$ cat src/rtl/writeback_unit_if.sv
// ----------------------------------------------------------------------------
// writeback_unit_if
//  Bundles the result/issue inputs and the register-file write port of the
//  writeback unit.
//  master : producer side (execute/memory stages, issue logic) -- drives the
//           ALU/load results and issue info, observes ready/scoreboard/write port
//  slave  : the writeback unit itself
//  Signals:
//   aluValid/aluReady/aluRd/aluData  ALU result handshake
//   memValid/memRd/memData           load result (always accepted)
//   issueValid/issueRd               destination of a newly issued instruction
//   busyMask                         pending-write scoreboard
//   rd/data/writeEnable              register-file write port
// ----------------------------------------------------------------------------
interface writeback_unit_if #(
  parameter int XLEN = 32
);
  logic            aluValid;
  logic            aluReady;
  logic [4:0]      aluRd;
  logic [XLEN-1:0] aluData;
  logic            memValid;
  logic [4:0]      memRd;
  logic [XLEN-1:0] memData;
  logic            issueValid;
  logic [4:0]      issueRd;
  logic [31:0]     busyMask;
  logic [4:0]      rd;
  logic [XLEN-1:0] data;
  logic            writeEnable;

  modport master (
    output aluValid, aluRd, aluData, memValid, memRd, memData, issueValid, issueRd,
    input  aluReady, busyMask, rd, data, writeEnable
  );

  modport slave (
    input  aluValid, aluRd, aluData, memValid, memRd, memData, issueValid, issueRd,
    output aluReady, busyMask, rd, data, writeEnable
  );
endinterface

$ cat src/rtl/writeback_unit.sv
// ----------------------------------------------------------------------------
// writeback_unit
//  Arbitrates ALU and load results onto the single register-file write port
//  and tracks pending writes in a 32-bit scoreboard. Loads always win; ALU
//  results that lose arbitration wait in a small in-order FIFO. The write
//  port is registered so it is stable for a falling-edge register file.
//  Ports:
//   clk  clock, all state updates on posedge
//   rst  asynchronous active-high reset
//   wb   writeback_unit_if.slave (results in, write port + scoreboard out)
// ----------------------------------------------------------------------------
module writeback_unit #(
  parameter int XLEN           = 32,
  parameter int ALU_FIFO_DEPTH = 2
) (
  input  logic              clk,
  input  logic              rst,
  writeback_unit_if.slave   wb
);
  localparam int PTR_W = (ALU_FIFO_DEPTH > 1) ? $clog2(ALU_FIFO_DEPTH) : 1;
  localparam int CNT_W = PTR_W + 1;

  // FIFO storage (no reset needed: validity is tracked by r_count)
  logic [4:0]      r_fifo_rd   [ALU_FIFO_DEPTH];
  logic [XLEN-1:0] r_fifo_data [ALU_FIFO_DEPTH];

  logic [PTR_W-1:0] r_wr_ptr;
  logic [PTR_W-1:0] r_rd_ptr;
  logic [CNT_W-1:0] r_count;
  logic             r_full;

  logic [4:0]       r_rd;
  logic [XLEN-1:0]  r_data;
  logic             r_we;
  logic [31:0]      r_busy;

  logic             w_mem_commit;
  logic             w_alu_live;
  logic             w_fifo_empty;
  logic             w_pop;
  logic             w_bypass;
  logic             w_push;
  logic [CNT_W-1:0] w_count_next;
  logic [31:0]      w_busy_next;

  // Commit priority: load > FIFO head > direct ALU bypass.
  always_comb begin
    w_mem_commit = wb.memValid && (wb.memRd != 5'd0);
    w_alu_live   = wb.aluValid && (wb.aluRd != 5'd0);
    w_fifo_empty = (r_count == '0);
    w_pop        = !w_mem_commit && !w_fifo_empty;
    // Bypass only when nothing older is buffered, preserving ALU age order.
    w_bypass     = !w_mem_commit && w_fifo_empty && w_alu_live;
    w_push       = w_alu_live && !r_full && !w_bypass;
    w_count_next = r_count + CNT_W'(w_push) - CNT_W'(w_pop);
  end

  // Ready comes from the registered full flag only; a same-cycle pop
  // does not make room until the next cycle.
  assign wb.aluReady    = !r_full;
  assign wb.rd          = r_rd;
  assign wb.data        = r_data;
  assign wb.writeEnable = r_we;
  assign wb.busyMask    = r_busy;

  always_ff @(posedge clk) begin
    if (w_push) begin
      r_fifo_rd[r_wr_ptr]   <= wb.aluRd;
      r_fifo_data[r_wr_ptr] <= wb.aluData;
    end
  end

  always_ff @(posedge clk or posedge rst) begin
    if (rst) begin
      r_wr_ptr <= '0;
      r_rd_ptr <= '0;
      r_count  <= '0;
      r_full   <= 1'b0;
    end else begin
      if (w_push) r_wr_ptr <= r_wr_ptr + 1'b1;
      if (w_pop)  r_rd_ptr <= r_rd_ptr + 1'b1;
      r_count <= w_count_next;
      r_full  <= (w_count_next == CNT_W'(ALU_FIFO_DEPTH));
    end
  end

  // Write port: rd/data hold their last value when nothing commits.
  always_ff @(posedge clk or posedge rst) begin
    if (rst) begin
      r_rd   <= 5'd0;
      r_data <= '0;
      r_we   <= 1'b0;
    end else if (w_mem_commit) begin
      r_rd   <= wb.memRd;
      r_data <= wb.memData;
      r_we   <= 1'b1;
    end else if (w_pop) begin
      r_rd   <= r_fifo_rd[r_rd_ptr];
      r_data <= r_fifo_data[r_rd_ptr];
      r_we   <= 1'b1;
    end else if (w_bypass) begin
      r_rd   <= wb.aluRd;
      r_data <= wb.aluData;
      r_we   <= 1'b1;
    end else begin
      r_we   <= 1'b0;
    end
  end

  // Scoreboard: a new issue to the same register outranks the write that
  // is completing, since that issue's own write is still outstanding.
  assign w_busy_next[0] = 1'b0;
  for (genvar gi = 1; gi < 32; gi++) begin : g_busy
    assign w_busy_next[gi] =
      (wb.issueValid && (wb.issueRd == 5'(gi))) ? 1'b1 :
      (r_we && (r_rd == 5'(gi)))                ? 1'b0 :
                                                  r_busy[gi];
  end

  always_ff @(posedge clk or posedge rst) begin
    if (rst) r_busy <= '0;
    else     r_busy <= w_busy_next;
  end
endmodule

$ cat src/flat_wrapper.sv
// flat-port wrapper written by rule: the top's interface ports become plain ports
module writeback_unit_flat 
#(
  parameter int XLEN           = 32,
  parameter int ALU_FIFO_DEPTH = 2
)
  (clk, rst, wb_aluValid, wb_aluRd, wb_aluData, wb_memValid, wb_memRd, wb_memData, wb_issueValid, wb_issueRd, wb_aluReady, wb_busyMask, wb_rd, wb_data, wb_writeEnable);
  writeback_unit_if #(.XLEN(XLEN)) wb_i ();
  input  logic clk;
  input  logic rst;
  input wire logic [$bits(wb_i.aluValid)-1:0] wb_aluValid;
  input wire logic [$bits(wb_i.aluRd)-1:0] wb_aluRd;
  input wire logic [$bits(wb_i.aluData)-1:0] wb_aluData;
  input wire logic [$bits(wb_i.memValid)-1:0] wb_memValid;
  input wire logic [$bits(wb_i.memRd)-1:0] wb_memRd;
  input wire logic [$bits(wb_i.memData)-1:0] wb_memData;
  input wire logic [$bits(wb_i.issueValid)-1:0] wb_issueValid;
  input wire logic [$bits(wb_i.issueRd)-1:0] wb_issueRd;
  output wire logic [$bits(wb_i.aluReady)-1:0] wb_aluReady;
  output wire logic [$bits(wb_i.busyMask)-1:0] wb_busyMask;
  output wire logic [$bits(wb_i.rd)-1:0] wb_rd;
  output wire logic [$bits(wb_i.data)-1:0] wb_data;
  output wire logic [$bits(wb_i.writeEnable)-1:0] wb_writeEnable;
  assign wb_i.aluValid = wb_aluValid;
  assign wb_i.aluRd = wb_aluRd;
  assign wb_i.aluData = wb_aluData;
  assign wb_i.memValid = wb_memValid;
  assign wb_i.memRd = wb_memRd;
  assign wb_i.memData = wb_memData;
  assign wb_i.issueValid = wb_issueValid;
  assign wb_i.issueRd = wb_issueRd;
  assign wb_aluReady = wb_i.aluReady;
  assign wb_busyMask = wb_i.busyMask;
  assign wb_rd = wb_i.rd;
  assign wb_data = wb_i.data;
  assign wb_writeEnable = wb_i.writeEnable;
  writeback_unit #(.XLEN(XLEN), .ALU_FIFO_DEPTH(ALU_FIFO_DEPTH)) u_core (.clk(clk), .rst(rst), .wb(wb_i));
endmodule
$ cat config.mk
export PLATFORM = asap7
export DESIGN_NAME = writeback_unit_flat
export DESIGN_NICKNAME = d
export VERILOG_FILES = /design/src/rtl/writeback_unit_if.sv /design/src/rtl/writeback_unit.sv /design/src/flat_wrapper.sv
export SDC_FILE = /design/constraint.sdc
export NUM_CORES = 1
export LEC_CHECK = 0
export ABC_AREA = 1
export ABC_CLOCK_PERIOD_IN_PS = 410
export BUFFER_PORTS_ARGS = -buffer_cell BUFx4_ASAP7_75t_R
export CAP_MARGIN = 40
export CORE_ASPECT_RATIO = 0.5
export CORE_MARGIN = 1
export CORE_UTILIZATION = 61
export CORNER = BC
export CTS_CLUSTER_SIZE = 40
export DETAILED_ROUTE_END_ITERATION = 10
export PLACE_DENSITY = 0.89
export SLEW_MARGIN = 40
export SYNTH_ARGS = -nofsm -noshare
export SYNTH_HDL_FRONTEND = slang
export SYNTH_SLANG_ARGS = --single-unit
$ cat constraint.sdc
# times in ps, capacitances in fF
create_clock -name clk -period 410 [get_ports clk]
set_input_delay 0 -clock clk [delete_from_list [all_inputs] [get_ports clk]]
set_output_delay 0 -clock clk [all_outputs]
set_load 3 [all_outputs]
==> impl_metrics.tcl, run 1 <==
set metrics [dict create \
    hold_violations 0 \
    dpl-instance-area_um2 128 \
    rr_worst_depth 9 \
    cts_buffers 17 \
    grt.overflow.total 0 \
    clk_path_buf_depth 2 \
    gp_congestion 0.602 \
    initial_core_util_pct 62.1 \
    die_area_um2 246 \
    synth_commonest_cells "INVx1 (119), OAI21x1 (80), NAND2x1 (78)" \
    regArea_um2 49.6 \
    cts-htree-levels 4 \
    cp_cell_sequence "AND2x2, NAND2x2, NAND2x2, NOR2x2, BUFx6f, NAND2x1, BUFx2, OAI21x1, BUFx2" \
    intPower_mw 2.21 \
    p_clk_share_pct 18.0 \
    path_depth 9 \
    finalSetupTns_ps 0 \
    dpl.hpwl_um 1690 \
    multiInputGateArea_um2 51.5 \
    skew_ps 5.04 \
    ios 155 \
    maxCapViolations 0 \
    cp.required_ps 469 \
    synthSimpleGateAreaFrac_pct 20.7 \
    finalWirelength_um 3950 \
    critPathMaxStageDelay_ps 60 \
    chipWidth_um 21.2 \
    critPathBufInv 3 \
    switching_share_pct 38.6 \
    row_count 35 \
    fin_crit_sh_pct 80.8 \
    ir_drop_v 0.0101 \
    powerDensity_nw_per_um2 22300 \
    drc_errors 0 \
    cts_root_buf "BUFx4" \
    crit_family "simple AND/OR/NAND/NOR gates" \
    cp-end-kind "flop" \
    core_um2 181 \
    grt_use_total_pct 15.1 \
    cp.arrival_ps 391 \
    antenna_cells 0 \
    cts_tree "done" \
    synth-compound-area-share_pct 24.6 \
    path_class "flop to flop" \
    synthCells 833 \
    first_global_vias 9357 \
    vias_per_cell 7.91 \
    synth-seq-cells 148 \
    setup-violations-final 0 \
    synthMostInstantiatedCell "INVx1" \
    drv_slew 0 \
    drt-initial-drc-count 312 \
    grt_first_pass_wirelength_um 4790 \
    tightest_slew_ps 180 \
    crit_path_top_delay_cell "NOR2x2" \
    cp-start-kind "flop" \
    synth_area_leaders "DFFASRHQNx1 (25%), DFFHQNx1 (19%), OAI21x1 (8.3%)" \
    drive_gt1_share_pct 46.1 \
    dr_total_vias 11600 \
    drtAntennaViolNets 0 \
    synthXorXnorAreaFrac_pct 0.428 \
    yosysTopAreaCell "DFFASRHQNx1" \
    area_delta_synth_final_pct 44.0 \
    stdcell_area_um2 162 \
    fin_total_pwr_mw 3.61 \
    layout.nets 1467 \
    outcome "finished, final reports clean" \
    clkSinkCount 148 \
    synth_comb_area_leader "compound AO/OA/AOI/OAI gates" \
    p_leak_nw 88.5 \
    ys_seq_area_share_pct 44.1 \
    setup_slack_ps 78.7 \
    synth_top_area_share_pct 24.9 \
    switchingPower_mw 1.39 \
    rsz0062_at_grt "no" \
    crit_fanout 39 \
    relSlewSlack_pct 43.7 \
    drt_pre_antenna_iters 4 \
    syn_area_per_cell_um2 0.135 \
    dpl_worst_slack_ps 137 \
    grt_max_degree 70 \
    p_comb_share_pct 48.0 \
    timing.fmax_ghz 3.02 \
    hold_class "input pin to async pin" \
    post-route-min-period_ps 331 \
    clk_pin_slew_ps 15 \
    portBuffers 153 \
    synthArstFlopShare_pct 50.0 \
    clk_latency_ps 65 \
    postCtsSetupBuffers 0 \
    synth_area_um2 112 \
    synth_warnings 1 \
    ys.flop_type "DFFHQNx1" \
    synth_fa_ha_area_share_pct 0 \
    seqPwrFrac_pct 34.0 \
    wl_per_cell_um 2.70 \
    ys_types 28 \
    die_h_um 11.6 \
    fillCellCount 495 \
]
cell families (layout without fill, tap and decap cells):
group / after synthesis / count (layout)
AOI/OAI and AO/OA: 259 / 259
xor gates and xnor gates: 3 / 3
buffers and inverters: 188 / 678
DFF: 148 / 148
other: 2 / 75
and+or+nand+nor: 233 / 233
sequential cells by signal, summed over array words and instances, names as in the netlist:
register and cells:
u_core.r_count 2, u_core.r_fifo_data 64, u_core.r_fifo_rd 10, u_core.r_full 1, u_core.r_rd_ptr 1, u_core.r_wr_ptr 1, u_core.wb.busyMask 31, u_core.wb.data 32
u_core.wb.rd 5, u_core.wb.writeEnable 1
worst reg2reg max path, stage delays in order (launching register included):
cell and delay [ps]:
DFFASRHQNx1 54, AND2x2 28, NAND2x2 16, NAND2x2 27
NOR2x2 61, BUFx6f 70, NAND2x1 27, BUFx2 17
OAI21x1 8, BUFx2 17
area by class of cell:
cell class,count,area share [%]
Sequential cell,148,30.6
Clock inverter,10,1.22
Timing Repair Buffer,526,26.7
Clock buffer,22,3.18
Inverter,120,3.26
Tap cell,70,1.26
Tie cell,75,2.03
Multi-Input combinational cell,495,31.8
layout by cell type, fill, tap and decap left out, types with 3 or more instances in the layout:
| cell | instances |
|---|---|
| AND2x2 | 5 |
| AND5x1 | 31 |
| AO21x1 | 72 |
| AO22x1 | 34 |
| BUFx10 | 16 |
| BUFx2 | 360 |
| BUFx24 | 3 |
| BUFx3 | 10 |
| BUFx4 | 154 |
| BUFx6f | 3 |
| DFFASRHQNx1 | 74 |
| DFFHQNx1 | 74 |
| INVx1 | 118 |
| INVx6 | 3 |
| NAND2x1 | 78 |
| NAND2x2 | 5 |
| NOR2x1 | 43 |
| OA21x2 | 68 |
| OAI21x1 | 80 |
| OAI22x1 | 3 |
| OR4x1 | 35 |
| OR5x1 | 31 |
| TIEHIx1 | 74 |
| XOR2x2 | 3 |
per-layer routing:
layer / routed length [um] / share of wire, % / global-route usage [%] / vias to the layer above
M1: - / - / - / 3901
M2: 1090 / 27 / 32.3 / 5886
M3: 1990 / 50 / 32.9 / 1529
M4: 638 / 16 / 4.28 / 278
M5: 231 / 5.8 / 4.02 / 7
M6: 4 / 0.10 / 0 / 0
M7: 0 / 0 / 0 / -
metrics by stage:
stage / hold WS, ps / utilization [%] / instances
after detailed placement: 22.3 / 70.8 / 1072
after floorplan: 1.16 / - / 906
after global placement: 21.8 / 70.8 / 1072
after CTS: -40.1 / 83.7 / 1326
final: 3.34 / 89.4 / 1466
after global routing: 2.75 / 89.4 / 1466
what timing repair did:
item                                   CTS  global route
endpoints found under the hold margin  182           111
gates resized for setup                  0             0
setup endpoints to repair                0             0
hold buffers                           222           138
power by group through the flow:
stage          sequential [mW]  combinational [mW]  clock (mW)
6_report                  1.23                1.73       0.650
5_1_grt                   1.23                1.77       0.662
4_1_cts                   1.20                1.55       0.639
3_5_place_dp              1.22                1.40           0
3_3_place_gp              1.21                1.38           0
2_1_floorplan             1.18                1.10           0
final timing paths:
check	startpoint	endpoint	slack, ps
max	u_core.r_count[0]$_DFF_PP0_	u_core.r_fifo_data[1][23]$_DFFE_PP_	79
min	rst	u_core.wb.busyMask[16]$_DFFE_PP0P_	3
max reg2reg	u_core.r_count[0]$_DFF_PP0_	u_core.r_fifo_data[1][23]$_DFFE_PP_	79
min reg2reg	u_core.r_fifo_data[0][14]$_DFFE_PP_	u_core.r_fifo_data[0][14]$_DFFE_PP_	35
max in group asynchronous	rst	u_core.wb.data[9]$_DFFE_PP0P_	323
min in group clk	wb_memData[14]	u_core.wb.data[14]$_DFFE_PP0P_	5
Note: power is estimated with default switching activity, not from simulation.
==> inputs of run 2 (changes only) <==
--- a/config.mk
+++ b/config.mk
@@ -5,17 +5,17 @@
 export SDC_FILE = /design/constraint.sdc
 export NUM_CORES = 1
 export LEC_CHECK = 0
-export ABC_AREA = 1
-export ABC_CLOCK_PERIOD_IN_PS = 410
+export ABC_AREA = 0
+export ABC_CLOCK_PERIOD_IN_PS = 280
 export BUFFER_PORTS_ARGS = -buffer_cell BUFx4_ASAP7_75t_R
 export CAP_MARGIN = 40
 export CORE_ASPECT_RATIO = 0.5
 export CORE_MARGIN = 1
-export CORE_UTILIZATION = 61
+export CORE_UTILIZATION = 51
 export CORNER = BC
 export CTS_CLUSTER_SIZE = 40
 export DETAILED_ROUTE_END_ITERATION = 10
-export PLACE_DENSITY = 0.89
+export PLACE_DENSITY = 0.8
 export SLEW_MARGIN = 40
 export SYNTH_ARGS = -nofsm -noshare
 export SYNTH_HDL_FRONTEND = slang
==> constraint.sdc (replaced) <==
# times in ps, capacitances in fF
create_clock -name clk -period 280 [get_ports clk]
set_input_delay 0 -clock clk [delete_from_list [all_inputs] [get_ports clk]]
set_output_delay 0 -clock clk [all_outputs]
set_load 3 [all_outputs]
==> run 2 against run 1 <==
Critical path depth fell by 2. Final area fell by 6.1%. Combinational power rose by 50%. Clock-buffer cell count rose by 4. Core utilization fell by 15 points. Die area rose by 11%. Via count fell by 21%. Sequential power rose by 51%. Largest cell class is now sequential cells. Largest power group unchanged.
==> impl_metrics.tcl, run 2 <==
set metrics [dict create \
    outcome "finished, final reports clean" \
    fillCellCount 850 \
    critPathBufInv 2 \
    post-route-min-period_ps 263 \
    fin_total_pwr_mw 5.38 \
    regToRegStartpoint "u_core.r_count[0]$_DFF_PP0_" \
    cts_buffers 17 \
    drtAntennaViolNets 0 \
    crit_family "simple AND/OR/NAND/NOR gates" \
    clkSinkCount 148 \
    syn_area_per_cell_um2 0.138 \
    mostFrequentLayoutCells "BUFx2 (310), BUFx4 (154), NAND2x1 (101)" \
    hp-start "wb_memData[12]" \
    dpl.hpwl_um 1620 \
    ir_drop_v 0.0129 \
    finalWirelength_um 2700 \
    grt_use_total_pct 11.4 \
    antenna_cells 0 \
    cp.arrival_ps 319 \
    area_delta_synth_final_pct 43.1 \
    relSlewSlack_pct 69.5 \
    rsz0062_at_grt "no" \
    synth_area_um2 106 \
    drt-initial-drc-count 157 \
    drt_pre_antenna_iters 4 \
    path_class "flop to flop" \
    p_leak_nw 84.3 \
    tightest_slew_ps 97.6 \
    ys_types 32 \
    first_global_vias 8555 \
    synthCells 771 \
    synthArstFlopShare_pct 50.0 \
    setup-violations-final 0 \
    chipWidth_um 22.4 \
    finalSetupTns_ps 0 \
    fin_crit_sh_pct 94.1 \
    drv_slew 0 \
    cp.required_ps 336 \
    cp-end-kind "flop" \
    clk_pin_slew_ps 14 \
    layout.nets 1376 \
    m4_length_um 291 \
    final_common_cell "BUFx2" \
    drive_gt1_share_pct 49.0 \
    yosysTopAreaCell "DFFASRHQNx1" \
    portBuffers 153 \
    largest_register "u_core.r_fifo_data" \
    synth_top_area_share_pct 26.4 \
    synth-seq-cells 148 \
    cts_tree "done" \
    ys.flop_type "DFFHQNx1" \
    hold_violations 0 \
    row_count 37 \
    regToRegEndpoint "u_core.r_fifo_data[1][26]$_DFFE_PP_" \
    ys_seq_area_share_pct 46.7 \
    r2r_slack_ps 17 \
    gp_congestion 0.593 \
    clk_path_buf_depth 2 \
    maxCapViolations 0 \
    grt_first_pass_wirelength_um 4080 \
    cts_resized 0 \
    synth_commonest_cells "NAND2x1 (101), AO21x1 (84), INVx1 (83)" \
    cts_root_buf "BUFx4" \
    synthMostInstantiatedCell "NAND2x1" \
    cp_cell_sequence "NAND2x2, AO21x1, AND3x2, BUFx6f, NOR2x1, AO21x2, BUFx2" \
    final_util_pct 74.8 \
    setup_slack_ps 16.7 \
    vias_per_cell 6.67 \
    cp-start-kind "flop" \
    initial_core_util_pct 52.3 \
    clk_latency_ps 64 \
    crit_path_top_delay_cell "DFFASRHQNx1" \
    core_um2 203 \
    grt_max_degree 63 \
    timing.fmax_ghz 3.80 \
    postCtsSetupBuffers 0 \
    dpl-instance-area_um2 123 \
    crit_fanout 62 \
    rr_worst_depth 7 \
    skew_ps 4.96 \
    largest_reg_flops 64 \
    holdPathStages 6 \
    dr_total_vias 9193 \
    die_area_um2 274 \
    wl_per_cell_um 1.96 \
    m3_length_um 1370 \
    critPathMaxStageDelay_ps 63 \
    stdcell_area_um2 152 \
    powerDensity_nw_per_um2 35400 \
    synth_area_leaders "DFFASRHQNx1 (26%), DFFHQNx1 (20%), NAND2x1 (8.3%)" \
    wl_m2_um 925 \
    ios 155 \
    min_to "u_core.wb.data[12]$_DFFE_PP0P_" \
    grt.overflow.total 0 \
    cts-htree-levels 4 \
    die_h_um 12.2 \
    synth_warnings 1 \
    hold_class "input pin to flop" \
    drc_errors 0 \
    dpl_worst_slack_ps 44.3 \
]
-- run 2: cell types whose count changed after synthesis, sizes merged, moves of 34 or more --
cell	change
INV	-36
AO22	-34
OAI21	-55
AO21	+72
-- run 2: cell families after synthesis --
logic type	after synthesis	synth area share [%]
DFF	148	46.7
xor gates and xnor gates	4	0.604
AOI/OAI and AO/OA	257	24.9
buffers and inverters	133	8.82
and+or+nand+nor	227	18.9
other	2	0.0823
-- run 2: worst min-delay path, cell delays in order --
cell and delay, ps:
BUFx2 10, BUFx4 17, BUFx2 12, AO32x1 13, AO21x1 12, OA21x2 16
-- run 2: layout make-up --
cell class / count / area, um2 / share of cell area (%)
sequential: 148 / 49.6 / 32.6
inverter: 84 / 3.70 / 2.44
multi-input combinational: 488 / 47.2 / 31.0
timing repair buffer: 478 / 39.8 / 26.2
clock buffer: 26 / 5.69 / 3.74
tap: 74 / 2.16 / 1.42
tie: 75 / 3.28 / 2.16
clock inverter: 6 / 0.554 / 0.364
-- run 2: power by group --
part,switching [mW],internal [mW]
combinational,1.17,1.42
sequential,0.360,1.50
clock,0.339,0.587
total,1.87,3.51
-- run 2: what timing repair did --
| item | CTS | global route |
|---|---|---|
| endpoints found under the hold margin | 184 | 100 |
| endpoints found under the setup margin | 0 | 0 |
| hold buffers | 215 | 94 |
-- run 2: worst max path at each step --
stage	startpoint	to	slack, ps	cells past startpoint
after floorplan	u_core.r_count[1]$_DFF_PP0_	u_core.r_fifo_data[0][10]$_DFFE_PP_	81	8
after CTS	u_core.r_count[0]$_DFF_PP0_	u_core.r_fifo_data[1][10]$_DFFE_PP_	31	7
after detailed placement	u_core.r_count[0]$_DFF_PP0_	u_core.r_fifo_data[1][14]$_DFFE_PP_	44	6
after global routing	u_core.r_count[0]$_DFF_PP0_	u_core.r_fifo_data[0][7]$_DFFE_PP_	12	7
final	u_core.r_count[0]$_DFF_PP0_	u_core.r_fifo_data[1][26]$_DFFE_PP_	17	7
after global placement	u_core.r_count[0]$_DFF_PP0_	u_core.r_fifo_data[1][12]$_DFFE_PP_	50	6
-- run 2: metrics by stage --
stage	instances	hold slack [ps]
CTS	1285	-32.8
finish	1379	5.50
detailed placement	1038	22.7
floorplan	844	3.58
global route	1379	3.11
global placement	1038	22.6
-- run 2: per-layer routing --
metal  global-route usage [%]  share of wire, %  vias to the layer above
M3                       23.9                50                      709
M2                       24.9                34                     4804
M5                       3.46               4.5                        0
M7                          0                 0                        -
M6                          0                 0                        0
M1                          -                 -                     3531
M4                       3.41                11                      149
==> inputs of run 3 (changes only) <==
--- a/config.mk
+++ b/config.mk
@@ -6,16 +6,15 @@
 export NUM_CORES = 1
 export LEC_CHECK = 0
 export ABC_AREA = 0
-export ABC_CLOCK_PERIOD_IN_PS = 280
+export ABC_CLOCK_PERIOD_IN_PS = 340
 export BUFFER_PORTS_ARGS = -buffer_cell BUFx4_ASAP7_75t_R
 export CAP_MARGIN = 40
 export CORE_ASPECT_RATIO = 0.5
-export CORE_MARGIN = 1
-export CORE_UTILIZATION = 51
+export CORE_UTILIZATION = 55
 export CORNER = BC
 export CTS_CLUSTER_SIZE = 40
 export DETAILED_ROUTE_END_ITERATION = 10
-export PLACE_DENSITY = 0.8
+export PLACE_DENSITY = 0.82
 export SLEW_MARGIN = 40
 export SYNTH_ARGS = -nofsm -noshare
 export SYNTH_HDL_FRONTEND = slang
==> constraint.sdc (replaced) <==
# times in ps, capacitances in fF
create_clock -name clk -period 340 [get_ports clk]
set_input_delay 0 -clock clk [delete_from_list [all_inputs] [get_ports clk]]
set_output_delay 0 -clock clk [all_outputs]
set_load 3 [all_outputs]
==> run 3 against run 2 <==
Final cell count shrank 0.58%. Clock skew shrank 0.53 ps. Hold slack lost 3.2 ps. Sequential power shrank 18%. First-iteration DRC count grew 20%. Non-clock buffer count shrank 6. Die area shrank 6.4%. Critical path type unchanged. Largest cell class unchanged.
==> impl_metrics.tcl, run 3 (synthesis gave the netlist of run 2 again) <==
set metrics [dict create \
    outcome "finished, final reports clean" \
    clk_pin_slew_ps 13 \
    drc_errors 0 \
    path_class "flop to flop" \
    critPathMaxStageDelay_ps 62 \
    fin_crit_sh_pct 79.9 \
    clk_latency_ps 63 \
    cts_tree "done" \
    clkSinkCount 148 \
    cts_root_buf "BUFx4" \
    timing.fmax_ghz 3.68 \
    largest_reg_flops 64 \
    ios 155 \
    finalSetupTns_ps 0 \
    m3_length_um 1320 \
    crit_top_cell "AO21x1" \
    maxCapViolations 0 \
    rr_worst_depth 7 \
    clk_path_buf_depth 2 \
    vias_per_cell 6.73 \
    regToRegStartpoint "u_core.r_count[0]$_DFF_PP0_" \
    cp_cell_sequence "NAND2x2, AO21x1, AND3x2, BUFx6f, NOR2x1, AO21x1, BUFx2" \
    antenna_cells 0 \
    chipWidth_um 21.7 \
    cts_buffers 17 \
    endpoint "u_core.r_fifo_data[0][2]$_DFFE_PP_" \
    critPathBufInv 2 \
    portBuffers 153 \
    layout.nets 1370 \
    dpl.hpwl_um 1590 \
    dr_total_vias 9226 \
    relSlewSlack_pct 64.4 \
    cp.arrival_ps 328 \
    m4_length_um 331 \
    seqPwrFrac_pct 35.2 \
    crit_fanout 28 \
    final_common_cell "BUFx2" \
    rsz0062_at_grt "no" \
    drt_pre_antenna_iters 4 \
    cp-startpoint "u_core.r_count[0]$_DFF_PP0_" \
    wl_m2_um 890 \
    grt_max_degree 52 \
    r2r_slack_ps 68 \
    hold_class "input pin to flop" \
    cts-htree-levels 4 \
    postCtsSetupBuffers 0 \
    finalWirelength_um 2680 \
    final_cells 1371 \
    tightest_slew_ps 114 \
    drt-initial-drc-count 189 \
    path_depth 7 \
    grt.overflow.total 0 \
    setup-violations-final 0 \
    core_um2 191 \
    crit_path_top_delay_cell "DFFASRHQNx1" \
    cp-end-kind "flop" \
    cp-start-kind "flop" \
    final_util_pct 79.9 \
    ir_drop_v 0.00921 \
    wl_per_cell_um 1.95 \
    hold_violations 0 \
    row_count 36 \
    initial_core_util_pct 55.8 \
    largest_register "u_core.r_fifo_data" \
    switching_share_pct 36.4 \
    switchingPower_mw 1.57 \
    first_global_vias 8408 \
    crit_family "simple AND/OR/NAND/NOR gates" \
    cts_resized 0 \
    dp.cells 1032 \
    drive_gt1_share_pct 48.8 \
    area_delta_synth_final_pct 43.2 \
    skew_ps 4.43 \
    drtAntennaViolNets 0 \
    grt_first_pass_wirelength_um 4040 \
    die_h_um 11.8 \
    intPower_mw 2.75 \
    drv_slew 0 \
    ctsHoldBuffers 217 \
    p_comb_share_pct 49.8 \
    gp_congestion 0.600 \
    powerDensity_nw_per_um2 28400 \
    mostFrequentLayoutCells "BUFx2 (305), BUFx4 (154), NAND2x1 (101)" \
    hold_slack_ps 2.26 \
    die_area_um2 256 \
    post-route-min-period_ps 272 \
    grt_use_total_pct 12.2 \
    regToRegEndpoint "u_core.r_fifo_data[0][2]$_DFFE_PP_" \
    p_leak_nw 83.4 \
    p_clk_share_pct 15.0 \
    cp.required_ps 396 \
]
## run 3: changes by cell type in the layout (fill, tap and decap cells not counted), sizes merged
cell | before | now
CKINVDC | 0 | 6
INV | 90 | 91
BUF | 504 | 491
## run 3: per-layer routing
| metal | vias to the layer above | global-route usage [%] | share of wire, % |
|---|---|---|---|
| M7 | - | 0 | 0 |
| M2 | 4805 | 27.3 | 33 |
| M1 | 3519 | - | - |
| M6 | 0 | 0 | 0 |
| M3 | 768 | 25.7 | 49 |
| M5 | 0 | 3.47 | 4.9 |
| M4 | 134 | 3.20 | 12 |
## run 3: final cells by class
cell class,instances,area (um2)
Sequential cell,148,49.6
Multi-Input combinational cell,488,47.2
Timing Repair Buffer,472,39.8
Fill cell,757,38.4
Clock buffer,19,3.83
Inverter,84,3.70
Tie cell,75,3.28
Clock inverter,13,2.60
Tap cell,72,2.10
## run 3: through the flow
stage	power [mW]	worst slack [ps]	instance area, um2
floorplan	3.05	141	109
global placement	3.40	95.5	123
detailed placement	3.43	90.9	123
CTS	4.25	78.7	145
global route	4.45	61.6	152
finish	4.32	68.4	152
## run 3: worst reg2reg max path, delay by kind of cell, from the launching register on
kind / cells / stage delay (ps)
buffers and inverters: 2 / 52
DFF: 1 / 62
and+or+nand+nor: 3 / 103
AOI/OAI and AO/OA: 2 / 51
## run 3: power groups by stage
stage | Combinational [mW] | Sequential (mW) | Clock [mW]
2_1_floorplan | 1.56 | 1.49 | 0
3_3_place_gp | 1.88 | 1.52 | 0
3_5_place_dp | 1.90 | 1.53 | 0
4_1_cts | 2.08 | 1.51 | 0.653
5_1_grt | 2.23 | 1.54 | 0.675
6_report | 2.15 | 1.52 | 0.649
## run 3: worst min-delay path by stage
stage / start / end / slack, ps / cells after the start
2_1_floorplan: wb_aluData[2] / u_core.r_fifo_data[0][2]$_DFFE_PP_ / 4 / 1
3_3_place_gp: wb_aluData[3] / u_core.r_fifo_data[0][3]$_DFFE_PP_ / 23 / 2
3_5_place_dp: wb_aluData[3] / u_core.r_fifo_data[0][3]$_DFFE_PP_ / 23 / 2
4_1_cts: wb_memRd[1] / u_core.wb.rd[1]$_DFFE_PP0P_ / -30 / 3
5_1_grt: wb_aluData[17] / u_core.r_fifo_data[0][17]$_DFFE_PP_ / 1 / 5
6_report: wb_issueRd[4] / u_core.wb.busyMask[27]$_DFFE_PP0P_ / 2 / 5
